File: src/rtl/mole_pkg.sv
// Shared types and constants for the whack-a-mole round scheduler.
// Holds the FSM state encoding, the LFSR seed/taps and a counter-width helper.
package mole_pkg;

   typedef enum logic [2:0] {
      IDLE,
      GAP,
      SHOW,
      MISS,
      OVER
   } state_t;

   // Galois right-shift form of x^8 + x^6 + x^5 + x^4 + 1
   localparam logic [7:0] LFSR_SEED = 8'hA5;
   localparam logic [7:0] LFSR_TAPS = 8'hB8;

   function automatic int cnt_width(input int max_val);
      return (max_val < 2) ? 1 : $clog2(max_val + 1);
   endfunction

endpackage

File: src/rtl/mole_lfsr.sv
// 8-bit Galois LFSR, seeded on reset; exposes the low bits used for mole selection.
module mole_lfsr
   import mole_pkg::*;
(
   input  logic       clk,
   input  logic       rst_n,
   input  logic       en,
   output logic [2:0] rnd
);

   logic [7:0] lfsr_reg;
   logic [7:0] lfsr_next;

   always_comb begin
      lfsr_next = lfsr_reg;
      if (en) begin
         lfsr_next = {1'b0, lfsr_reg[7:1]} ^ (lfsr_reg[0] ? LFSR_TAPS : 8'h00);
      end
   end

   always_ff @(posedge clk) begin
      if (!rst_n) begin
         lfsr_reg <= LFSR_SEED;
      end else begin
         lfsr_reg <= lfsr_next;
      end
   end

   assign rnd = lfsr_reg[2:0];

endmodule

File: src/rtl/mole_round_scheduler.sv
// Whack-a-mole round sequencer: picks the next mole, times gap/hit windows,
// judges presses and tracks score and lives. All outputs are registered.
module mole_round_scheduler
   import mole_pkg::*;
#(
   parameter int NUM_MOLES = 8,
   parameter int TICK_DIV  = 1000,
   parameter int WIN_INIT  = 1000,
   parameter int WIN_MIN   = 200,
   parameter int WIN_STEP  = 50,
   parameter int GAP_TICKS = 300,
   parameter int LIVES     = 3,
   parameter int SCORE_W   = 8
) (
   input  logic                 clk,
   input  logic                 rst_n,
   input  logic                 start,
   input  logic [NUM_MOLES-1:0] btn_press,
   output logic [NUM_MOLES-1:0] mole_oh,
   output logic [SCORE_W-1:0]   score,
   output logic [1:0]           lives,
   output logic                 hit_pulse,
   output logic                 miss_pulse,
   output logic                 game_over,
   output logic                 busy
);

   localparam int TICK_W = cnt_width(TICK_DIV - 1);
   localparam int GAP_W  = cnt_width(GAP_TICKS - 1);
   localparam int WIN_W  = cnt_width(WIN_INIT);

   localparam logic [TICK_W-1:0] TICK_LAST  = TICK_W'(TICK_DIV - 1);
   localparam logic [GAP_W-1:0]  GAP_LAST   = GAP_W'(GAP_TICKS - 1);
   localparam logic [WIN_W-1:0]  WIN_INIT_V = WIN_W'(WIN_INIT);
   localparam logic [WIN_W-1:0]  WIN_MIN_V  = WIN_W'(WIN_MIN);
   localparam logic [WIN_W-1:0]  WIN_STEP_V = WIN_W'(WIN_STEP);
   localparam logic [1:0]        LIVES_V    = 2'(LIVES);

   state_t                 state_reg, state_next;
   logic [TICK_W-1:0]      tick_cnt_reg, tick_cnt_next;
   logic [GAP_W-1:0]       gap_cnt_reg, gap_cnt_next;
   logic [WIN_W-1:0]       countdown_reg, countdown_next;
   logic [WIN_W-1:0]       window_reg, window_next;
   logic [2:0]             prev_idx_reg, prev_idx_next;
   logic [NUM_MOLES-1:0]   mole_reg, mole_next;
   logic [SCORE_W-1:0]     score_reg, score_next;
   logic [1:0]             lives_reg, lives_next;
   logic                   hit_reg, hit_next;
   logic                   miss_reg, miss_next;
   logic                   over_reg, over_next;
   logic                   busy_reg, busy_next;

   logic                   tick;
   logic [2:0]             lfsr_low;
   logic [2:0]             pick_raw;
   logic [2:0]             pick_idx;
   logic [NUM_MOLES-1:0]   pick_oh;

   mole_lfsr u_lfsr (
      .clk   (clk),
      .rst_n (rst_n),
      .en    (1'b1),
      .rnd   (lfsr_low)
   );

   assign tick = (tick_cnt_reg == TICK_LAST);

   // Step past the previous mole so the same one never lights twice in a row.
   always_comb begin
      pick_raw = 3'(32'(lfsr_low) % NUM_MOLES);
      pick_idx = pick_raw;
      if (pick_raw == prev_idx_reg) begin
         pick_idx = 3'((32'(pick_raw) + 1) % NUM_MOLES);
      end
   end

   for (genvar gi = 0; gi < NUM_MOLES; gi++) begin : g_pick_dec
      assign pick_oh[gi] = (pick_idx == 3'(gi));
   end

   always_comb begin
      state_next     = state_reg;
      gap_cnt_next   = gap_cnt_reg;
      countdown_next = countdown_reg;
      window_next    = window_reg;
      prev_idx_next  = prev_idx_reg;
      mole_next      = mole_reg;
      score_next     = score_reg;
      lives_next     = lives_reg;
      hit_next       = 1'b0;
      miss_next      = 1'b0;

      case (state_reg)
         IDLE, OVER: begin
            mole_next = '0;
            if (start) begin
               state_next   = GAP;
               gap_cnt_next = '0;
               score_next   = '0;
               lives_next   = LIVES_V;
               window_next  = WIN_INIT_V;
            end
         end
         GAP: begin
            mole_next = '0;
            if (tick) begin
               if (gap_cnt_reg == GAP_LAST) begin
                  state_next     = SHOW;
                  gap_cnt_next   = '0;
                  mole_next      = pick_oh;
                  prev_idx_next  = pick_idx;
                  countdown_next = window_reg;
               end else begin
                  gap_cnt_next = gap_cnt_reg + 1'b1;
               end
            end
         end
         SHOW: begin
            // A press outranks expiry landing in the same cycle.
            if (btn_press == mole_reg) begin
               state_next   = GAP;
               gap_cnt_next = '0;
               mole_next    = '0;
               hit_next     = 1'b1;
               if (score_reg != '1) begin
                  score_next = score_reg + 1'b1;
               end
               if (32'(window_reg) >= WIN_MIN + WIN_STEP) begin
                  window_next = window_reg - WIN_STEP_V;
               end else begin
                  window_next = WIN_MIN_V;
               end
            end else if ((btn_press != '0) || (tick && (countdown_reg == WIN_W'(1)))) begin
               state_next = MISS;
               mole_next  = '0;
               miss_next  = 1'b1;
               lives_next = lives_reg - 1'b1;
            end else if (tick) begin
               countdown_next = countdown_reg - 1'b1;
            end
         end
         MISS: begin
            mole_next    = '0;
            gap_cnt_next = '0;
            state_next   = (lives_reg == 2'd0) ? OVER : GAP;
         end
         default: begin
            state_next = IDLE;
            mole_next  = '0;
         end
      endcase

      tick_cnt_next = tick ? '0 : tick_cnt_reg + 1'b1;
      if (((state_next == GAP) || (state_next == SHOW)) && (state_next != state_reg)) begin
         tick_cnt_next = '0;
      end

      busy_next = (state_next == GAP) || (state_next == SHOW) || (state_next == MISS);
      over_next = (state_next == OVER);
   end

   always_ff @(posedge clk) begin
      if (!rst_n) begin
         state_reg     <= IDLE;
         tick_cnt_reg  <= '0;
         gap_cnt_reg   <= '0;
         countdown_reg <= '0;
         window_reg    <= WIN_INIT_V;
         prev_idx_reg  <= '0;
         mole_reg      <= '0;
         score_reg     <= '0;
         lives_reg     <= LIVES_V;
         hit_reg       <= 1'b0;
         miss_reg      <= 1'b0;
         over_reg      <= 1'b0;
         busy_reg      <= 1'b0;
      end else begin
         state_reg     <= state_next;
         tick_cnt_reg  <= tick_cnt_next;
         gap_cnt_reg   <= gap_cnt_next;
         countdown_reg <= countdown_next;
         window_reg    <= window_next;
         prev_idx_reg  <= prev_idx_next;
         mole_reg      <= mole_next;
         score_reg     <= score_next;
         lives_reg     <= lives_next;
         hit_reg       <= hit_next;
         miss_reg      <= miss_next;
         over_reg      <= over_next;
         busy_reg      <= busy_next;
      end
   end

   assign mole_oh    = mole_reg;
   assign score      = score_reg;
   assign lives      = lives_reg;
   assign hit_pulse  = hit_reg;
   assign miss_pulse = miss_reg;
   assign game_over  = over_reg;
   assign busy       = busy_reg;

endmodule

File: config.mk
export PLATFORM = asap7
export DESIGN_NAME = mole_round_scheduler
export DESIGN_NICKNAME = d
export VERILOG_FILES = /design/src/rtl/mole_pkg.sv /design/src/rtl/mole_lfsr.sv /design/src/rtl/mole_round_scheduler.sv
export SDC_FILE = /design/constraint.sdc
export NUM_CORES = 1
export LEC_CHECK = 0
export BUFFER_PORTS_ARGS = -buffer_cell BUFx2_ASAP7_75t_R
export CORE_MARGIN = 1
export CORE_UTILIZATION = 61
export CORNER = TC
export CTS_CLUSTER_DIAMETER = 8
export DETAILED_ROUTE_END_ITERATION = 6
export GPL_TIMING_DRIVEN = 1
export PLACE_DENSITY = 0.86
export SLEW_MARGIN = 0
export SYNTH_ARGS = -nofsm -noshare
export SYNTH_HDL_FRONTEND = slang
export SYNTH_HIERARCHICAL = 1
export SYNTH_MINIMUM_KEEP_SIZE = 0
export SYNTH_SLANG_ARGS = --single-unit
export TNS_END_PERCENT = 50
File: constraint.sdc
# times in ps, capacitances in fF
create_clock -name clk -period 360 [get_ports clk]
set_input_delay 72 -clock clk [delete_from_list [all_inputs] [get_ports clk]]
set_output_delay 72 -clock clk [all_outputs]
set_load 5 [all_outputs]
==> results.yml, run 1 <==
sta:
  period_share_pct: 94.0
  slew_headroom_pct: 69.0
  timing_hold_violations_final: 0
  finalSetupViolCount: 0
  setup_ws_ps: 21.5
  fmaxAchievable_mhz: 2950
  tightest_slew_ps: 99.3
  slew_viol_final: 0
  fin_tns_setup_ps: 0
  skew_ps: 7.19
  post-route-min-period_ps: 339
  rsz0062_at_grt: "false"
logic_synthesis:
  synth.cell_area_um2: 65.5
  syn-num-nets: 533
  synth_cells: 522
  ys_warn_count: 33
  yosysTopAreaCell: "DFFHQNx1"
  yosysSeqAreaShare_pct: 32.5
  synth_top_area_share_pct: 32.5
  synth_cell_types: 38
  synth_seq_cells: 73
  synth_area_per_cell_um2: 0.125
  ys_top_cells_by_area: "DFFHQNx1 32%, AND3x1 5.2%, OA21x2 5.0%"
setup_path:
  r2r_cells: 7
  cp_max_fo: 17
  startpoint: "state_reg[0]"
  r2r-start: "state_reg[0]"
  crit_type: "reg2reg"
  cp.arrival_ps: 389
  endpoint_kind: "flip-flop"
  cp-start-kind: "flip-flop"
  rrSetupSlack_ps: 21
  required_ps: 411
cts:
  clock_latency_ps: 67
  cts-root-buf: "BUFx2"
  cts_tree: "done"
  post-cts-setup-buffer-count: 0
  htree_levels: 3
  clock_sinks: 73
  numCtsBuffers: 9
  cts-hold-fix-buffers: 0
  clk_pin_slew_ps: 37
  cts_resized: 0
  clock_path_buffers: 2
drt:
  wl_per_cell_um: 1.87
  vias: 4729
  dr.pass1.iters: 4
  vias_per_cell: 7.47
  drt_drc_violations_left: 0
  drt_iter0_markers: 100
  drtAntennaViolNets: 0
  drt-total-wl_um: 1180
run:
  drv_cap: 0
layout:
  syn2layout_area_growth_pct: 7.61
  antenna_cells: 0
  layout-drive-gt1-share_pct: 34.6
  layout_common_cells: "73 x DFFHQNx1, 45 x INVx1, 43 x BUFx2"
  nets: 564
  fill_cells: 535
  final_common_cell: "DFFHQNx1"
power:
  power_density_nw_per_um2: 6630
  ir_drop_mv: 5.55
  p_leak_nw: 66.8
floorplan:
  ios: 33
  core_um2: 106
  die-area_um2: 153
  std_cell_rows: 38
  initial_utilization_pct: 61.9
  die_w_um: 12.4
  die_h_um: 12.4
placed_design:
  dpl.hpwl_um: 883
  place_ws_ps: 4.10
  portBuffers: 32
  globalplace.congestion: 0.590
min_path:
  worstHoldStart: "rst_n"
  hold_path_class: "in2reg"
  hold_depth: 3
grt:
  overflow: 0
  grt_use_total_pct: 9.73
  grt_pass1_vias: 4340
  grt_pass1_wl_um: 1940
  grt_max_degree: 27
run_status:
  status: "finished, final reports clean"
[worst max-delay path, cell delays in order (launching register included)]
cell and delay, ps:
DFFHQNx1 99, INVx4 18, OR3x1 40, BUFx3 37
AO21x1 36, OA21x2 26, OR2x2 43, OAI21x1 20
[logic make-up after synthesis]
family | count (synthesis) | share of synthesized area, %
AOI/OAI and AO/OA | 121 | 20.1
xor gates and xnor gates | 32 | 7.92
buffers and inverters | 78 | 7.57
DFF | 73 | 32.5
other | 1 | 0.0668
and+or+nand+nor | 217 | 31.8
[metal layers]
metal  wire (um)  track usage [%]  part of all wire (%)  up-vias
M7             0                0                     0        -
M6             4                0                  0.34        0
M5            21             2.50                   1.8        3
M4           115             2.87                   9.7       20
M3           596             20.0                    50      275
M2           446             22.1                    38     2551
M1             -                -                     -     1880
[cells in the mapped netlist]
library cell / instances
TIEHIx1: 1
BUFx12f: 1
OAI22x1: 4
AND2x4: 3
BUFx3: 2
AND3x1: 39
NAND3x1: 6
AO33x2: 1
OR2x6: 1
AOI21x1: 13
NOR2x1: 17
AO21x1: 25
BUFx6f: 4
BUFx2: 22
AO22x2: 1
XNOR2x1: 4
OR5x1: 5
OA211x2: 15
XNOR2x2: 12
OA31x2: 1
OAI21x1: 21
AND4x1: 14
OR4x1: 23
OR2x2: 11
DFFHQNx1: 73
NAND2x2: 1
OA21x2: 32
AO32x1: 8
XOR2x2: 16
NOR3x1: 4
INVx1: 45
OR3x1: 24
INVx3: 1
AND5x1: 4
NAND2x1: 34
AND2x2: 31
BUFx4f: 1
INVx4: 2
[worst paths after layout]
kind                      to
max reg2reg  tick_cnt_reg[7]
max          tick_cnt_reg[7]
min                hit_pulse
min reg2reg    window_reg[9]
[metrics by stage]
stage                     hold WS (ps)  utilization, %  power (mW)  instances  instance area [um2]
final                             42.9            66.6       0.467        633                 70.5
after global routing              36.6            66.6       0.480        633                 70.5
after CTS                         40.9            66.6       0.468        633                 70.5
after detailed placement          57.0            65.2       0.326        618                 68.9
after global placement            56.5            65.2       0.325        618                 68.9
after floorplan                   52.6               -       0.321        522                 65.5
[final cells by class]
type | count | area [um2] | area share (%)
multi-input combinational | 370 | 39.2 | 55.6
sequential | 73 | 21.3 | 30.2
timing repair buffer | 50 | 3.97 | 5.63
inverter | 48 | 2.22 | 3.14
tap | 76 | 2.22 | 3.14
clock buffer | 14 | 1.47 | 2.09
clock inverter | 1 | 0.0729 | 0.103
tie | 1 | 0.0437 | 0.0620
[where the power goes]
group          switching [mW]  internal (mW)
Sequential            0.00653          0.245
Combinational          0.0337         0.0310
Clock                  0.0824         0.0690
Power figures use the tool's default switching activity.
==> run 2, diff against run 1 <==
- CTS_CLUSTER_SIZE: default -> 20
- REMOVE_ABC_BUFFERS: default -> 1
- SETUP_SLACK_MARGIN: default -> 50.0
==> run 2 against run 1 <==
  * Clock power shrank 9%
  * Non-clock buffer count is 21 higher
  * Fmax is 8.5% higher
  * Flip-flop and latch count is the same
  * Critical path type unchanged
==> results.yml, run 2 (synthesis results as in run 1) <==
floorplan:
  std_cell_rows: 38
  die_w_um: 12.4
  ios: 33
  die-area_um2: 153
  core_um2: 106
  initial_utilization_pct: 61.9
  die_h_um: 12.4
setup_path:
  slowest_delay_ps: 65
  crit_type: "reg2reg"
  cp_max_fo: 5
  startpoint: "mole_oh[3]"
  endpoint_kind: "flip-flop"
  required_ps: 411
  r2r-start: "mole_oh[3]"
  cp-start-kind: "flip-flop"
  path_cells: "XNOR2x2, OR4x1, OR3x1, OA211x2, BUFx3, NAND3x1, AND3x1"
  cp.arrival_ps: 363
  slowest_stage: "DFFHQNx1"
grt:
  grt_pass1_wl_um: 2060
  grt_pass1_vias: 4619
  grt_use_total_pct: 10.2
  overflow: 0
  grt_max_degree: 30
drt:
  drt-total-wl_um: 1260
  routed-wl-m4_um: 114
  vias_per_cell: 7.34
  dr.pass1.iters: 4
  wl_per_cell_um: 1.91
  drt_iter0_markers: 86
  vias: 4820
  drt_drc_violations_left: 0
  drtAntennaViolNets: 0
  wl_m2_um: 442
  m3_length_um: 677
sta:
  slew_viol_final: 0
  fmaxAchievable_mhz: 3200
  rsz0062_at_grt: "true"
  fin_tns_setup_ps: 0
  setup_ws_ps: 47.9
  period_share_pct: 86.7
  skew_ps: 6.67
  post-route-min-period_ps: 312
  timing_hold_violations_final: 0
  finalSetupViolCount: 0
  slew_headroom_pct: 74.1
  tightest_slew_ps: 82.8
power:
  p_leak_nw: 71.5
  p_clk_share_pct: 30.2
  switching_share_pct: 28.4
  comb_power_share_pct: 15.0
  ir_drop_mv: 2.49
  p_seq_share_pct: 54.8
  p_sw_mw: 0.130
  internal-power_mw: 0.327
  power_density_nw_per_um2: 6270
layout:
  antenna_cells: 0
  syn2layout_area_growth_pct: 11.2
  nets: 587
  layout_common_cells: "72 x DFFHQNx1, 45 x INVx1, 41 x BUFx2"
  final_common_cell: "DFFHQNx1"
  layout-drive-gt1-share_pct: 38.0
placed_design:
  globalplace.congestion: 0.554
  portBuffers: 32
  dpl.hpwl_um: 904
  place_ws_ps: 9.98
cts:
  clk_pin_slew_ps: 39
  clock_sinks: 73
  cts_tree: "done"
  clock_path_buffers: 2
  htree_levels: 3
  numCtsBuffers: 9
  cts-root-buf: "BUFx2"
  clock_latency_ps: 66
  cts-hold-fix-buffers: 0
run_status:
  status: "finished, final reports clean"
run:
  drv_cap: 0
min_path:
  hold_path_class: "in2reg"
  worstHoldStart: "rst_n"
run 2: cell types whose count changed in the layout (fill, tap and decap cells not counted), sizes merged:
cell,before,now
NAND2,35,36
AO22,1,2
INV,49,51
BUF,64,84
run 2: per-layer routing:
metal	global-route usage (%)	part of all wire [%]
M2	21.7	35
M3	22.9	54
M4	2.79	9.1
M5	2.20	1.8
M6	0	0
M7	0	0
run 2: worst paths after layout:
path	to	slack, ps	cells after the start
setup / recovery	countdown_reg[7]	48	7
hold / removal	window_reg[3]	45	3
setup reg to reg	countdown_reg[7]	48	7
hold reg to reg	window_reg[9]	54	1
run 2: area by class of cell:
type | instances | area (um2)
Fill cell | 524 | 33.0
Sequential cell | 73 | 21.3
Clock buffer | 13 | 1.12
Multi-Input combinational cell | 372 | 39.8
Clock inverter | 3 | 0.262
Tap cell | 76 | 2.22
Inverter | 48 | 2.22
Tie cell | 1 | 0.0437
Timing Repair Buffer | 71 | 5.86
run 2: power groups by stage:
stage | logic [mW] | registers (mW) | clock network, mW
global placement | 0.0642 | 0.262 | 0
global route | 0.0713 | 0.251 | 0.147
floorplan | 0.0495 | 0.262 | 0
detailed placement | 0.0651 | 0.262 | 0
CTS | 0.0664 | 0.251 | 0.138
finish | 0.0685 | 0.251 | 0.138
run 2: stage by stage:
step	utilization [%]	hold slack (ps)	instances	instance area, um2	power [mW]
final	68.9	45.2	657	72.9	0.457
after global routing	68.9	39.3	657	72.9	0.469
after detailed placement	65.4	55.4	621	69.2	0.327
after floorplan	-	52.6	492	62.8	0.312
after CTS	68.2	41.8	652	72.1	0.455
after global placement	65.4	54.6	621	69.2	0.326
run 2: critical path, delay by kind of cell (launching register included):
family                    cells  cell delay [ps]
and+or+nand+nor               4              120
DFF                           1               65
AOI/OAI and AO/OA             1               47
xor gates and xnor gates      1               39
buffers and inverters         1               25
run 2: repair_timing:
action / in CTS / in global routing
gates cloned: 1 / 1
pin swaps: 6 / 8
gates resized for setup: 6 / 4
setup buffers: 14 / 4
setup endpoints to repair: 28 / 25
==> run 3, diff against run 2 <==
- ABC_AREA: default -> 1
- CORE_UTILIZATION: 61 -> 68
- CTS_BUF_LIST: default -> BUFx4_ASAP7_75t_R BUFx8_ASAP7_75t_R
- PLACE_DENSITY: 0.86 -> 0.94
- clock period: 360 -> 379 ps (I/O delays scaled with it)
==> run 3 against run 2 <==
  * Area after synthesis increased by 8.8%
  * Sequential power shrank 2%
  * Sequential share of layout area down 1.5 points
  * Count of clock-buffer cells in the layout is 4 lower
  * Flip-flop and latch count unchanged
  * Setup slack better by 16 ps
  * Non-clock buffer count down 31
  * Synthesized cell count up 10%
  * Global-route usage fell by 0.28 points
  * Register-to-register slack better by 16 ps
  * Largest cell class unchanged
==> results.yml, run 3 <==
sta:
  period_share_pct: 83.1
  fin_tns_setup_ps: 0
  slew_viol_final: 0
  tightest_slew_ps: 107
  finalSetupViolCount: 0
  hold_slack_ps: 37.0
  post-route-min-period_ps: 315
  slew_headroom_pct: 66.5
  timing_hold_violations_final: 0
  skew_ps: 4.69
  setup_ws_ps: 64.1
  rsz0062_at_grt: "false"
  fmaxAchievable_mhz: 3180
setup_path:
  cp_max_fo: 11
  cp-start-kind: "flip-flop"
  endpoint_kind: "flip-flop"
  crit_type: "reg2reg"
  cp.arrival_ps: 368
  required_ps: 432
drt:
  drt-total-wl_um: 1180
  drtAntennaViolNets: 0
  drt_drc_violations_left: 0
  vias_per_cell: 6.67
  wl_per_cell_um: 1.70
  routed-wl-m4_um: 80
  drt_iter0_markers: 107
  vias: 4615
  top_layer_used: "M5"
  dr.pass1.iters: 4
  m3_length_um: 655
  wl_m2_um: 400
grt:
  grt_pass1_wl_um: 1960
  overflow: 0
  grt_use_total_pct: 9.97
  grt_max_degree: 18
  grt_pass1_vias: 4508
power:
  fin_total_pwr_mw: 0.499
  ir_drop_mv: 5.02
  p_leak_nw: 64.9
  power_density_nw_per_um2: 6510
logic_synthesis:
  synth_seq_cells: 73
  yosysMostFrequentCell: "NAND2x1"
  ys_warn_count: 33
  synth_cell_types: 41
  synth_commonest_cells: "74 x NAND2x1, 73 x DFFHQNx1, 69 x INVx1"
  synth_flop_cell: "DFFHQNx1"
  async_flop_share_pct: 0
  yosysSeqAreaShare_pct: 29.9
  synth_area_per_cell_um2: 0.124
  yosysTopAreaCell: "DFFHQNx1"
  synth.cell_area_um2: 71.3
  ys_top_cells_by_area: "DFFHQNx1 30%, NAND2x1 9.1%, AOI21x1 6.4%"
  synth_cells: 576
  synth_top_area_share_pct: 29.9
cts:
  clk_pin_slew_ps: 27
  htree_levels: 3
  cts-root-buf: "BUFx4"
  clock_sinks: 73
  numCtsBuffers: 9
  clock_path_buffers: 2
  cts-hold-fix-buffers: 0
  clock_latency_ps: 66
  cts_tree: "done"
layout:
  final_common_cell: "NAND2x1"
  antenna_cells: 0
  nets: 624
  final_core_util_pct: 75.2
  layout-drive-gt1-share_pct: 27.5
  stdcell_count: 692
  layout_common_cells: "74 x NAND2x1, 73 x DFFHQNx1, 69 x INVx1"
  postLayoutCellArea_um2: 76.6
  syn2layout_area_growth_pct: 7.53
min_path:
  hold_path_class: "in2reg"
placed_design:
  dp_cells: 674
  place_ws_ps: 35.0
  placed_area_um2: 74.7
  dpl.hpwl_um: 913
  portBuffers: 32
  globalplace.congestion: 0.569
floorplan:
  die_w_um: 12.2
  core_um2: 102
  ios: 33
  die_h_um: 12.2
  std_cell_rows: 37
  initial_utilization_pct: 69.9
  die-area_um2: 150
run:
  drv_cap: 0
run_status:
  status: "finished, final reports clean"
run 3: cell types whose count changed after synthesis, moves of 12 or more:
cell,previous run,this run
OA21x2,32,11
AOI211x1,0,14
NOR2x1,17,45
AOI21x1,13,39
BUFx2,22,10
INVx1,45,69
AND3x1,39,25
AND4x1,14,2
OA211x2,15,0
OR4x1,23,7
NAND2x1,34,74
run 3: power by group:
group	leakage [nW]	internal [mW]	switching, mW
clock network	1.89	0.0530	0.0939
registers	16.1	0.237	0.0101
logic	46.9	0.0433	0.0616
total	64.9	0.334	0.166
run 3: layer usage:
layer | up-vias | global-route usage (%)
M4 | 46 | 2.99
M7 | - | 0
M3 | 196 | 22.3
M1 | 1910 | -
M6 | 0 | 0
M5 | 0 | 3.12
M2 | 2463 | 19.8
run 3: path summary, 6_finish.rpt:
kind	end	slack, ps	startpoint	depth (start not counted)
worst max-delay path	window_reg[4]	64	state_reg[1]	8
worst min-delay path	state_reg[2]	37	start	3
worst max register to register	window_reg[4]	64	state_reg[1]	8
worst min register to register	score[7]	58	score[7]	1
run 3: area by class of cell:
type,count,area [um2]
clock inverter,7,0.671
tap,74,2.16
sequential,73,21.3
tie,3,0.131
multi-input combinational,400,44.2
inverter,86,4.26
timing repair buffer,40,3.03
clock buffer,9,0.919
fill,469,25.3
run 3: repair_timing:
| action | CTS | global route |
|---|---|---|
| setup buffers | 0 | 1 |
| gates cloned | 0 | 1 |
| endpoints found under the setup margin | 2 | 29 |
| resized for setup | 0 | 3 |
| pin swaps | 1 | 1 |
run 3: cells by family after synthesis:
kind of cell | after synthesis | synth area share, %
compound gates | 124 | 19.8
buf+inv | 103 | 8.43
flops | 73 | 29.9
xor+xnor | 35 | 8.04
other cells | 1 | 0.0614
simple gates | 240 | 33.8
run 3: critical path, stage by stage, from the launching register on:
cell and delay [ps]:
DFFHQNx1 70, INVx1 23, AND3x4 42, OAI21x1 24, INVx4 21, NOR2x2 37
INVx8 20, OA21x2 31, AND3x2 29
